<file path="src/rtl/rw_2d_ram_pkg.sv">
// Shared types for the 2-D RAM reader/responder pair.
// Contents: FSM state enum and the address-width helper.
package rw_2d_ram_pkg;

  typedef enum logic [1:0] {
    IDLE = 2'd0,
    RUN  = 2'd1,
    DONE = 2'd2
  } state_t;

  // Address width for a power-of-two RAM depth.
  function automatic int unsigned calc_aw(input int unsigned depth);
    return $clog2(depth);
  endfunction

endpackage

</file>
<file path="src/rtl/rw_2d_ram_reader_if.sv">
// Bundle of the reader's command, RAM read-request/response and output
// stream channels.
// master: the reader (drives cmd_ready, request, rready, stream, done).
// slave : the environment (sequencer + responder + downstream sink).
interface rw_2d_ram_reader_if
  import rw_2d_ram_pkg::*;
#(
  parameter int unsigned DEPTH = 32,
  parameter int unsigned WIDTH = 32
);
  localparam int unsigned AW = calc_aw(DEPTH);

  logic             cmd_valid;
  logic             cmd_ready;
  logic [AW-1:0]    cmd_base;
  logic [AW:0]      cmd_len;
  logic [AW-1:0]    cmd_stride;
  logic             m_arvalid;
  logic [AW-1:0]    m_raddr;
  logic             m_arready;
  logic [WIDTH-1:0] m_rdata;
  logic             m_rvalid;
  logic             m_rready;
  logic [WIDTH-1:0] out_tdata;
  logic             out_tvalid;
  logic             out_tready;
  logic             out_tlast;
  logic             done;

  modport master (
    input  cmd_valid, cmd_base, cmd_len, cmd_stride,
    input  m_arready, m_rdata, m_rvalid, out_tready,
    output cmd_ready, m_arvalid, m_raddr, m_rready,
    output out_tdata, out_tvalid, out_tlast, done
  );

  modport slave (
    output cmd_valid, cmd_base, cmd_len, cmd_stride,
    output m_arready, m_rdata, m_rvalid, out_tready,
    input  cmd_ready, m_arvalid, m_raddr, m_rready,
    input  out_tdata, out_tvalid, out_tlast, done
  );

endinterface

</file>
<file path="src/rtl/rw_2d_ram_credit_ctr.sv">
// Outstanding-read credit counter.
// Ports: clk, rst_n, i_clr (sync clear), i_inc (request accepted),
//        i_dec (response consumed), o_can_issue (count below MAX).
module rw_2d_ram_credit_ctr #(
  parameter int unsigned MAX = 8
) (
  input  logic clk,
  input  logic rst_n,
  input  logic i_clr,
  input  logic i_inc,
  input  logic i_dec,
  output logic o_can_issue
);
  localparam int unsigned CW = $clog2(MAX + 1);

  logic [CW-1:0] r_cnt;

  // Simultaneous inc and dec leave the count unchanged.
  always_ff @(posedge clk or negedge rst_n) begin
    if (!rst_n) begin
      r_cnt <= '0;
    end else if (i_clr) begin
      r_cnt <= '0;
    end else if (i_inc && !i_dec) begin
      r_cnt <= r_cnt + CW'(1);
    end else if (i_dec && !i_inc) begin
      r_cnt <= r_cnt - CW'(1);
    end
  end

  assign o_can_issue = (r_cnt < CW'(MAX));

endmodule

</file>
<file path="src/rtl/rw_2d_ram_reader.sv">
// Read-side initiator for the 2-D RAM responder: takes one command
// (base, len, stride), issues strided read requests under a credit cap and
// passes returned words straight to the output stream with tlast.
// Ports: clk, rst_n, bus (rw_2d_ram_reader_if.master: command, RAM read
//        request/response, output stream, done pulse).
module rw_2d_ram_reader
  import rw_2d_ram_pkg::*;
#(
  parameter int unsigned DEPTH           = 32,
  parameter int unsigned WIDTH           = 32,
  parameter int unsigned MAX_OUTSTANDING = 8
) (
  input  logic                  clk,
  input  logic                  rst_n,
  rw_2d_ram_reader_if.master    bus
);
  localparam int unsigned AW = calc_aw(DEPTH);
  localparam int unsigned LW = AW + 1;

  state_t        r_state;
  state_t        w_next_state;
  logic [AW-1:0] r_addr;
  logic [AW-1:0] r_stride;
  logic [LW-1:0] r_issue_cnt;
  logic [LW-1:0] r_beat_cnt;
  logic          r_cmd_ready;
  logic          r_done;

  logic w_in_run;
  logic w_accept;
  logic w_issue;
  logic w_beat;
  logic w_last;
  logic w_can_issue;

  assign w_in_run = (r_state == RUN);
  assign w_accept = bus.cmd_valid && r_cmd_ready;
  assign w_issue  = bus.m_arvalid && bus.m_arready;
  assign w_beat   = bus.m_rvalid && bus.m_rready;
  assign w_last   = (r_beat_cnt == LW'(1));

  // Request side: held until accepted since inputs only change on handshake.
  assign bus.m_arvalid = w_in_run && (r_issue_cnt != '0) && w_can_issue;
  assign bus.m_raddr   = r_addr;

  // Response side: zero-latency pass-through, gated off outside RUN.
  assign bus.m_rready   = w_in_run && bus.out_tready;
  assign bus.out_tvalid = w_in_run && bus.m_rvalid;
  assign bus.out_tdata  = w_in_run ? bus.m_rdata : '0;
  assign bus.out_tlast  = w_in_run && w_last;

  assign bus.cmd_ready = r_cmd_ready;
  assign bus.done      = r_done;

  rw_2d_ram_credit_ctr #(
    .MAX (MAX_OUTSTANDING)
  ) u_credit (
    .clk         (clk),
    .rst_n       (rst_n),
    .i_clr       (w_accept),
    .i_inc       (w_issue),
    .i_dec       (w_beat),
    .o_can_issue (w_can_issue)
  );

  // State register.
  always_ff @(posedge clk or negedge rst_n) begin
    if (!rst_n) r_state <= IDLE;
    else        r_state <= w_next_state;
  end

  // Next-state logic.
  always_comb begin
    w_next_state = r_state;
    case (r_state)
      IDLE:    if (w_accept) w_next_state = (bus.cmd_len == '0) ? DONE : RUN;
      RUN:     if (w_beat && w_last) w_next_state = DONE;
      DONE:    w_next_state = IDLE;
      default: w_next_state = IDLE;
    endcase
  end

  // cmd_ready/done registered from next state so both track state exactly,
  // while cmd_ready stays low throughout reset.
  always_ff @(posedge clk or negedge rst_n) begin
    if (!rst_n) begin
      r_cmd_ready <= 1'b0;
      r_done      <= 1'b0;
    end else begin
      r_cmd_ready <= (w_next_state == IDLE);
      r_done      <= (w_next_state == DONE);
    end
  end

  // Address generator and beat/issue counters; AW-bit add wraps mod DEPTH.
  always_ff @(posedge clk or negedge rst_n) begin
    if (!rst_n) begin
      r_addr      <= '0;
      r_stride    <= '0;
      r_issue_cnt <= '0;
      r_beat_cnt  <= '0;
    end else if (w_accept) begin
      r_addr      <= bus.cmd_base;
      r_stride    <= bus.cmd_stride;
      r_issue_cnt <= bus.cmd_len;
      r_beat_cnt  <= bus.cmd_len;
    end else if (w_in_run) begin
      if (w_issue) begin
        r_addr      <= r_addr + r_stride;
        r_issue_cnt <= r_issue_cnt - LW'(1);
      end
      if (w_beat) begin
        r_beat_cnt <= r_beat_cnt - LW'(1);
      end
    end
  end

endmodule

</file>
<file path="src/flat_wrapper.sv">
// flat-port wrapper written by rule: the top's interface ports become plain ports
module rw_2d_ram_reader_flat import rw_2d_ram_pkg::*;
#(
  parameter int unsigned DEPTH           = 32,
  parameter int unsigned WIDTH           = 32,
  parameter int unsigned MAX_OUTSTANDING = 8
)
  (clk, rst_n, bus_cmd_valid, bus_cmd_base, bus_cmd_len, bus_cmd_stride, bus_m_arready, bus_m_rdata, bus_m_rvalid, bus_out_tready, bus_cmd_ready, bus_m_arvalid, bus_m_raddr, bus_m_rready, bus_out_tdata, bus_out_tvalid, bus_out_tlast, bus_done);
  rw_2d_ram_reader_if #(.DEPTH(DEPTH), .WIDTH(WIDTH)) bus_i ();
  input  logic clk;
  input  logic rst_n;
  input wire logic [$bits(bus_i.cmd_valid)-1:0] bus_cmd_valid;
  input wire logic [$bits(bus_i.cmd_base)-1:0] bus_cmd_base;
  input wire logic [$bits(bus_i.cmd_len)-1:0] bus_cmd_len;
  input wire logic [$bits(bus_i.cmd_stride)-1:0] bus_cmd_stride;
  input wire logic [$bits(bus_i.m_arready)-1:0] bus_m_arready;
  input wire logic [$bits(bus_i.m_rdata)-1:0] bus_m_rdata;
  input wire logic [$bits(bus_i.m_rvalid)-1:0] bus_m_rvalid;
  input wire logic [$bits(bus_i.out_tready)-1:0] bus_out_tready;
  output wire logic [$bits(bus_i.cmd_ready)-1:0] bus_cmd_ready;
  output wire logic [$bits(bus_i.m_arvalid)-1:0] bus_m_arvalid;
  output wire logic [$bits(bus_i.m_raddr)-1:0] bus_m_raddr;
  output wire logic [$bits(bus_i.m_rready)-1:0] bus_m_rready;
  output wire logic [$bits(bus_i.out_tdata)-1:0] bus_out_tdata;
  output wire logic [$bits(bus_i.out_tvalid)-1:0] bus_out_tvalid;
  output wire logic [$bits(bus_i.out_tlast)-1:0] bus_out_tlast;
  output wire logic [$bits(bus_i.done)-1:0] bus_done;
  assign bus_i.cmd_valid = bus_cmd_valid;
  assign bus_i.cmd_base = bus_cmd_base;
  assign bus_i.cmd_len = bus_cmd_len;
  assign bus_i.cmd_stride = bus_cmd_stride;
  assign bus_i.m_arready = bus_m_arready;
  assign bus_i.m_rdata = bus_m_rdata;
  assign bus_i.m_rvalid = bus_m_rvalid;
  assign bus_i.out_tready = bus_out_tready;
  assign bus_cmd_ready = bus_i.cmd_ready;
  assign bus_m_arvalid = bus_i.m_arvalid;
  assign bus_m_raddr = bus_i.m_raddr;
  assign bus_m_rready = bus_i.m_rready;
  assign bus_out_tdata = bus_i.out_tdata;
  assign bus_out_tvalid = bus_i.out_tvalid;
  assign bus_out_tlast = bus_i.out_tlast;
  assign bus_done = bus_i.done;
  rw_2d_ram_reader #(.DEPTH(DEPTH), .WIDTH(WIDTH), .MAX_OUTSTANDING(MAX_OUTSTANDING)) u_core (.clk(clk), .rst_n(rst_n), .bus(bus_i));
endmodule
</file>
<file path="config.mk">
export PLATFORM = asap7
export DESIGN_NAME = rw_2d_ram_reader_flat
export DESIGN_NICKNAME = d
export VERILOG_FILES = /design/src/rtl/rw_2d_ram_pkg.sv /design/src/rtl/rw_2d_ram_reader_if.sv /design/src/rtl/rw_2d_ram_credit_ctr.sv /design/src/rtl/rw_2d_ram_reader.sv /design/src/flat_wrapper.sv
export SDC_FILE = /design/constraint.sdc
export NUM_CORES = 1
export LEC_CHECK = 0
export BUFFER_PORTS_ARGS = -buffer_cell BUFx4_ASAP7_75t_R
export CORE_UTILIZATION = 50
export CORNER = TC
export CTS_CLUSTER_SIZE = 28
export DETAILED_ROUTE_END_ITERATION = 10
export PLACE_DENSITY = 0.83
export SLEW_MARGIN = 20
export SYNTH_ARGS = -nofsm -noshare
export SYNTH_HDL_FRONTEND = slang
export SYNTH_SLANG_ARGS = --single-unit
export TNS_END_PERCENT = 30
</file>
<file path="constraint.sdc">
# times in ps, capacitances in fF
create_clock -name clk -period 410 [get_ports clk]
set_input_delay 82 -clock clk [delete_from_list [all_inputs] [get_ports clk]]
set_output_delay 82 -clock clk [all_outputs]
set_load 0.5 [all_outputs]
</file>
==> results of run 1 <==
==> cell type report <==
cell class | instances | share of cell area (%)
Multi-Input combinational cell | 153 | 38.6
Sequential cell | 29 | 26.5
Timing Repair Buffer | 98 | 24.0
Tap cell | 56 | 3.94
Tie cell | 29 | 3.06
Inverter | 20 | 2.18
Clock buffer | 7 | 1.48
Clock inverter | 1 | 0.176
==> cell usage after synthesis (4+ instances only) <==
master	n
NOR2x1	6
DFFASRHQNx1	29
INVx1	18
AOI21x1	4
XNOR2x2	11
AND2x2	6
OA21x2	7
AO21x1	23
AND3x1	54
OA211x2	4
BUFx2	14
AND5x1	5
==> metrics by stage <==
stage          setup slack, ps  hold WS, ps
5_1_grt                   32.5         34.7
2_1_floorplan              104         60.8
3_5_place_dp              92.7         77.3
3_3_place_gp              95.0         77.6
4_1_cts                   44.2         37.2
6_report                  40.6         36.1
==> cells in the final DEF, fill, tap and decap left out, types with 3 or more instances in the layout <==
cell         instances
INVx1               18
AND5x1               5
OR4x1                3
BUFx2                6
NAND2x1              3
AND2x2               6
XNOR2x2             11
BUFx4               96
AO21x1              23
OR3x1                3
AOI21x1              4
OA211x2              4
FAx1                 3
AND3x1              54
DFFASRHQNx1         29
NOR2x1               6
TIEHIx1             29
AND4x2               3
OA21x2               7
==> flip-flops by register name (all words and copies together) (netlist names) <==
signal and cells:
u_core.bus.done 1, u_core.r_beat_cnt 6, u_core.r_issue_cnt 6, u_core.r_stride 5, u_core.bus.m_raddr 5, u_core.u_credit.r_cnt 4
u_core.r_state 1, u_core.bus.cmd_ready 1
==> metal layers <==
metal | GRT usage [%] | up-vias
M4 | 2.45 | 71
M3 | 18.0 | 218
M1 | - | 967
M5 | 4.26 | 0
M6 | 0 | 0
M7 | 0 | -
M2 | 20.3 | 1329
==> logic make-up (layout without fill, tap and decap cells) <==
logic type	after synthesis	after routing	synth area share, %
simple gates	92	92	30.1
compound gates	45	45	15.4
buf+inv	36	126	7.57
flops	29	29	37.5
xor+xnor	13	13	7.17
fa+ha+maj	3	3	2.09
other cells	1	29	0.149
==> worst register-to-register path, stage by stage (launching register included) <==
cell         delay, ps
DFFASRHQNx1         77
NOR2x1              22
FAx1                24
INVx1               18
FAx1                30
FAx1                27
XNOR2x2             34
AND3x1              29
XNOR2x1             23
AO21x1              21
==> power breakdown <==
group,switching [mW],leakage (nW),internal (mW)
logic,0.138,25.6,0.219
clock network,0.0285,0.725,0.0239
registers,0.0462,5.00,0.140
total,0.212,31.3,0.384
==> path summary, 6_finish.rpt <==
kind / start / endpoint / slack (ps) / cells past startpoint
setup / recovery: u_core.r_state[0]$_DFF_PN0_ / bus_out_tdata[16] / 41 / 4
hold / removal: rst_n / u_core.r_stride[3]$_DFFE_PN0P_ / 36 / 1
setup reg to reg: u_core.r_stride[0]$_DFFE_PN0P_ / u_core.bus.m_raddr[4]$_DFFE_PN0P_ / 88 / 9
hold reg to reg: u_core.bus.m_raddr[4]$_DFFE_PN0P_ / u_core.bus.m_raddr[4]$_DFFE_PN0P_ / 77 / 2
max in group asynchronous: rst_n / u_core.r_beat_cnt[5]$_DFFE_PN0P_ / 345 / 1
min in group clk: bus_cmd_stride[4] / u_core.r_stride[4]$_DFFE_PN0P_ / 55 / 2
==> metrics.csv, run 1 <==
stage,metric,value,unit
outcome,status,"complete, no violations",
floorplan,fp.dieW,9.65,µm
clock_network,clk_latency,50,ps
clock_network,cts_tree,done,
logic_synthesis,async_flop_share,100,%
detailed_routing,routed_wl,684,µm
critical_path,path_cells,"INVx2, BUFx3, AND3x1, BUFx4",
place,io_buffers,96,
place,place.gp.congestion,0.556,
critical_path,criticalPathCategory,flop to output pin,
clock_network,cts.repair.resized,0,
critical_path,cp.required,328,ps
finish,antenna_cells,0,
finish,design_area,41.5,µm²
power,p_leak,31.3,nW
grt,grt_pass1_wl,1.07,mm
logic_synthesis,syn_avg_cell_area,0.134,µm²
critical_path,cp_max_fo,34,
critical_path,cp-end-kind,output pin,
timing,rsz0062_at_grt,no,
power,peakVddDrop,3.25,mV
power,finalPower,596,µW
logic_synthesis,netlist_area,29.3,µm²
critical_path,crit_family,buffers and inverters,
grt,grt_usage,9.18,%
logic_synthesis,syn_inst,219,
detailed_routing,wire_per_inst,1.74,µm
place,hpwl,539,µm
detailed_routing,wl_m2,232,µm
floorplan,io_pins,97,
clock_network,htreeDepth,2,
job,maxCapViolations,0,
timing,skew,4.53,ps
floorplan,die_y,9.65,µm
place,placed_cell_area,40.8,µm²
timing,finalMaxSlewViolations,0,
clock_network,clk_pin_slew,29,ps
logic_synthesis,synth_top_area_share,37.5,%
timing,fin_crit_sh,90.1,%
grt,overflow,0,
timing,max_slew_margin,51.6,%
timing,setup_viol,0,
logic_synthesis,synth_flop_cell,DFFASRHQNx1,
detailed_routing,wl_m3,336,µm
finish,stdcell_count,393,
clock_network,clkSinkCount,29,
logic_synthesis,synth_seq_area_share,37.5,%
logic_synthesis,synth-seq-cells,29,
timing,min_period,369,ps
timing,max_freq,2.71,GHz
detailed_routing,drc,0,
detailed_routing,dr_wl_m4,69,µm
logic_synthesis,ys_types,33,
finish,area_growth,41.7,%
clock_network,cts_setup_buffers,0,
detailed_routing,firstDrtPassIters,4,
logic_synthesis,ys_warn_count,1,
grt,grt_pass1_vias,2378,
detailed_routing,drtIter0Drc,98,
critical_path,crit_slowest_cell,DFFASRHQNx1,
clock_network,cts-root-buf,BUFx2,
critical_path,start_kind,flop,
power,power_density,14400,nW/µm²
grt,grt_max_degree,38,
finish,ff_latch_area,11.0,µm²
critical_path,cp_num_buf_inv,3,
detailed_routing,vias_per_cell,6.58,
clock_network,cts_inserted_buffers,5,
floorplan,rows,28,
hold_path,hp-class,primary input to async pin,
floorplan,initial_utilization,50.9,%
finish,drive_gt1_share,43.3,%
critical_path,worstPathArrival,287,ps
clock_network,cts_buffer_depth,2,
detailed_routing,vias,2585,
timing,worstMarginPinSlew,155,ps
finish,nNetsFinal,393,
place,dp.cells,385,
finish,fillers,312,
detailed_routing,top_layer,M5,
detailed_routing,antenna_left,0,
timing,finalHoldViolations,0,
clock_network,hold_buffers,0,
floorplan,fp.dieArea,93.2,µm²
logic_synthesis,yosys.area.top_type,DFFASRHQNx1,
timing,tns,0,ps
floorplan,design.core.area,57.6,µm²
logic_synthesis,ys_top_cells_by_area,"DFFASRHQNx1, AND3x1, AO21x1",
finish,multi_input_area,16.0,µm²
critical_path,cp_slowest_stage_delay,86,ps
finish,utilization,72.1,%
No activity file was read; power rests on OpenSTA's default activity.
==> inputs of run 2 (changes only) <==
--- a/config.mk
+++ b/config.mk
@@ -6,11 +6,11 @@
 export NUM_CORES = 1
 export LEC_CHECK = 0
 export BUFFER_PORTS_ARGS = -buffer_cell BUFx4_ASAP7_75t_R
-export CORE_UTILIZATION = 50
+export CORE_UTILIZATION = 45
 export CORNER = TC
 export CTS_CLUSTER_SIZE = 28
 export DETAILED_ROUTE_END_ITERATION = 10
-export PLACE_DENSITY = 0.83
+export PLACE_DENSITY = 0.79
 export SLEW_MARGIN = 20
 export SYNTH_ARGS = -nofsm -noshare
 export SYNTH_HDL_FRONTEND = slang
==> constraint.sdc (replaced) <==
# times in ps, capacitances in fF
create_clock -name clk -period 310 [get_ports clk]
set_input_delay 62 -clock clk [delete_from_list [all_inputs] [get_ports clk]]
set_output_delay 62 -clock clk [all_outputs]
set_load 0.5 [all_outputs]
==> metrics.csv, run 2 (synthesized netlist as in run 1, its figures left out) <==
stage,metric,value,unit,change
power,clkPwrFrac,8.1,%,was 8.8%
finish,drive_gt1_share,45.1,%,was 43.3%
place,dp.cells,393,,was 385
finish,nNetsFinal,405,,was 393
clock_network,cts_tree,done,,unchanged
clock_network,clk_latency,50,ps,about the same
detailed_routing,vias_per_cell,6.52,,was 6.58
detailed_routing,drc,0,,unchanged
outcome,violations,negative setup slack,,
place,dpl_worst_slack,5.43,ps,was 92.7 ps
grt,overflow,0,,unchanged
timing,max_slew_margin,72.0,%,was 51.6%
grt,grt_usage,8.62,%,was 9.18%
clock_network,htreeDepth,2,,unchanged
power,combPwrFrac,62.6,%,was 59.9%
detailed_routing,drtIter0Drc,93,,was 98
critical_path,crit_slowest_cell,DFFASRHQNx1,,unchanged
detailed_routing,vias,2647,,was 2585
critical_path,path_cells,"AND4x2, NAND3x2, AND3x1, BUFx4",,"was INVx2, BUFx3, AND3x1, BUFx4"
finish,ff_latch_area,11.0,µm²,unchanged
critical_path,criticalPathCategory,flop to output pin,,unchanged
finish,top_regs,"u_core.r_beat_cnt x6, u_core.r_issue_cnt x6",,unchanged
job,maxCapViolations,0,,unchanged
finish,multi_input_area,16.1,µm²,was 16.0 µm²
floorplan,design.core.area,62.6,µm²,was 57.6 µm²
power,sw_frac_of_total,35.0,%,was 35.6%
place,io_buffers,96,,unchanged
floorplan,io_pins,97,,unchanged
clock_network,cts_buffer_depth,2,,unchanged
clock_network,hold_buffers,0,,unchanged
power,power_density,19100,nW/µm²,was 14400 nW/µm²
timing,worst_slack,-2.81,ps,was 40.6 ps
place,place.gp.congestion,0.539,,was 0.556
place,hpwl,564,µm,was 539 µm
power,seqPwrFrac,29.3,%,was 31.3%
critical_path,worstPathArrival,251,ps,was 287 ps
grt,grt_max_degree,42,,was 38
finish,stdcell_count,406,,was 393
finish,area_growth,46.0,%,was 41.7%
detailed_routing,antenna_left,0,,unchanged
grt,grt_pass1_wl,1.11,mm,was 1.07 mm
finish,final_cell_mix,"BUFx4, AND3x1, DFFASRHQNx1, TIEHIx1, AO21x1",,unchanged
finish,layout_commonest_cell,BUFx4,,unchanged
timing,skew,4.79,ps,was 4.53 ps
finish,fillers,369,,was 312
timing,min_period,313,ps,
clock_network,cts_inserted_buffers,5,,unchanged
critical_path,cp_slowest_stage_delay,71,ps,was 86 ps
critical_path,cp_max_fo,14,,was 34
hold_path,hp-class,primary input to async pin,,unchanged
timing,setup_viol,1,,was 0
finish,utilization,68.3,%,was 72.1%
detailed_routing,wire_per_inst,1.78,µm,was 1.74 µm
clock_network,clkSinkCount,29,,unchanged
critical_path,cp-end-kind,output pin,,unchanged
timing,rsz0062_at_grt,yes,,was no
grt,grt_pass1_vias,2341,,was 2378
timing,finalHoldViolations,0,,unchanged
power,switchingPower,285,µW,was 212 µW
detailed_routing,routed_wl,722,µm,was 684 µm
outcome,status,"finished, violations left",,"was complete, no violations"
critical_path,cp.required,248,ps,was 328 ps
timing,hold_slack,16.2,ps,was 36.1 ps
timing,finalMaxSlewViolations,0,,unchanged
power,p_leak,33.5,nW,was 31.3 nW
floorplan,die_y,10.1,µm,was 9.65 µm
critical_path,start_kind,flop,,unchanged
detailed_routing,firstDrtPassIters,4,,unchanged
floorplan,initial_utilization,46.8,%,was 50.9%
timing,max_freq,3.20,GHz,
clock_network,cts-root-buf,BUFx2,,unchanged
timing,worstMarginPinSlew,89.7,ps,was 155 ps
floorplan,rows,29,,was 28
floorplan,fp.dieArea,101,µm²,was 93.2 µm²
finish,antenna_cells,0,,unchanged
power,internal_power,530,µW,was 384 µW
timing,fin_crit_sh,101,%,
clock_network,clk_pin_slew,27,ps,was 29 ps
floorplan,fp.dieW,10.1,µm,was 9.65 µm
power,peakVddDrop,4.85,mV,was 3.25 mV
==> run 2: cell types whose count changed in the layout (fill, tap and decap cells not counted) <==
cell / change
AND2x4: +1
BUFx6f: +1
INVx3: -1
AND2x2: -1
BUFx3: +10
BUFx10: +1
==> run 2: path summary, 6_finish.rpt <==
check	depth (start not counted)	end	slack [ps]	start
max	4	bus_m_arvalid	-3	u_core.r_issue_cnt[1]$_DFFE_PN0P_
min	1	u_core.r_stride[3]$_DFFE_PN0P_	16	rst_n
max reg2reg	9	u_core.bus.m_raddr[4]$_DFFE_PN0P_	0.5	u_core.bus.m_raddr[0]$_DFFE_PN0P_
min reg2reg	2	u_core.r_stride[1]$_DFFE_PN0P_	77	u_core.r_stride[1]$_DFFE_PN0P_
max in group asynchronous	1	u_core.r_beat_cnt[5]$_DFFE_PN0P_	263	rst_n
min in group clk	2	u_core.r_stride[0]$_DFFE_PN0P_	36	bus_cmd_stride[0]
==> run 2: power by group through the flow <==
stage | combinational [mW] | clock [mW] | sequential, mW
finish | 0.511 | 0.0663 | 0.239
global route | 0.532 | 0.0694 | 0.243
CTS | 0.497 | 0.0669 | 0.239
detailed placement | 0.494 | 0 | 0.243
global placement | 0.489 | 0 | 0.241
floorplan | 0.355 | 0 | 0.239
==> run 2: final cells by class <==
class | instances | area share (%)
clock buffer | 7 | 1.43
inverter | 20 | 2.11
multi-input combinational | 153 | 37.6
sequential | 29 | 25.7
tap | 58 | 3.96
tie | 29 | 2.97
timing repair buffer | 110 | 26.2
==> run 2: routing by layer <==
metal | global-route usage (%) | wire (µm) | vias up
M7 | 0 | 0 | -
M6 | 0 | 0 | 0
M5 | 2.58 | 30 | 0
M4 | 3.04 | 96 | 58
M3 | 16.6 | 344 | 233
M2 | 19.9 | 252 | 1366
M1 | - | - | 990
==> run 2: stage by stage <==
| stage | instance area (µm²) | total power [mW] | TNS, ps |
|---|---|---|---|
| after floorplan | 30.5 | 0.594 | 0 |
| after global placement | 41.4 | 0.730 | 0 |
| after detailed placement | 41.4 | 0.736 | 0 |
| after CTS | 42.2 | 0.803 | -9.02 |
| after global routing | 42.7 | 0.845 | -19.5 |
| final | 42.7 | 0.816 | -2.81 |
==> run 2: critical path, delay by kind of cell (launching register included) <==
family | cells | cell delay [ps]
DFF | 1 | 71
and+or+nand+nor | 3 | 103
buffers and inverters | 1 | 25
==> run 2: timing repair <==
| item | in CTS | in global routing |
|---|---|---|
| setup buffers | 1 | 5 |
| setup endpoints to repair | 36 | 37 |
| pin swaps | 0 | 2 |
| resized for setup | 3 | 2 |
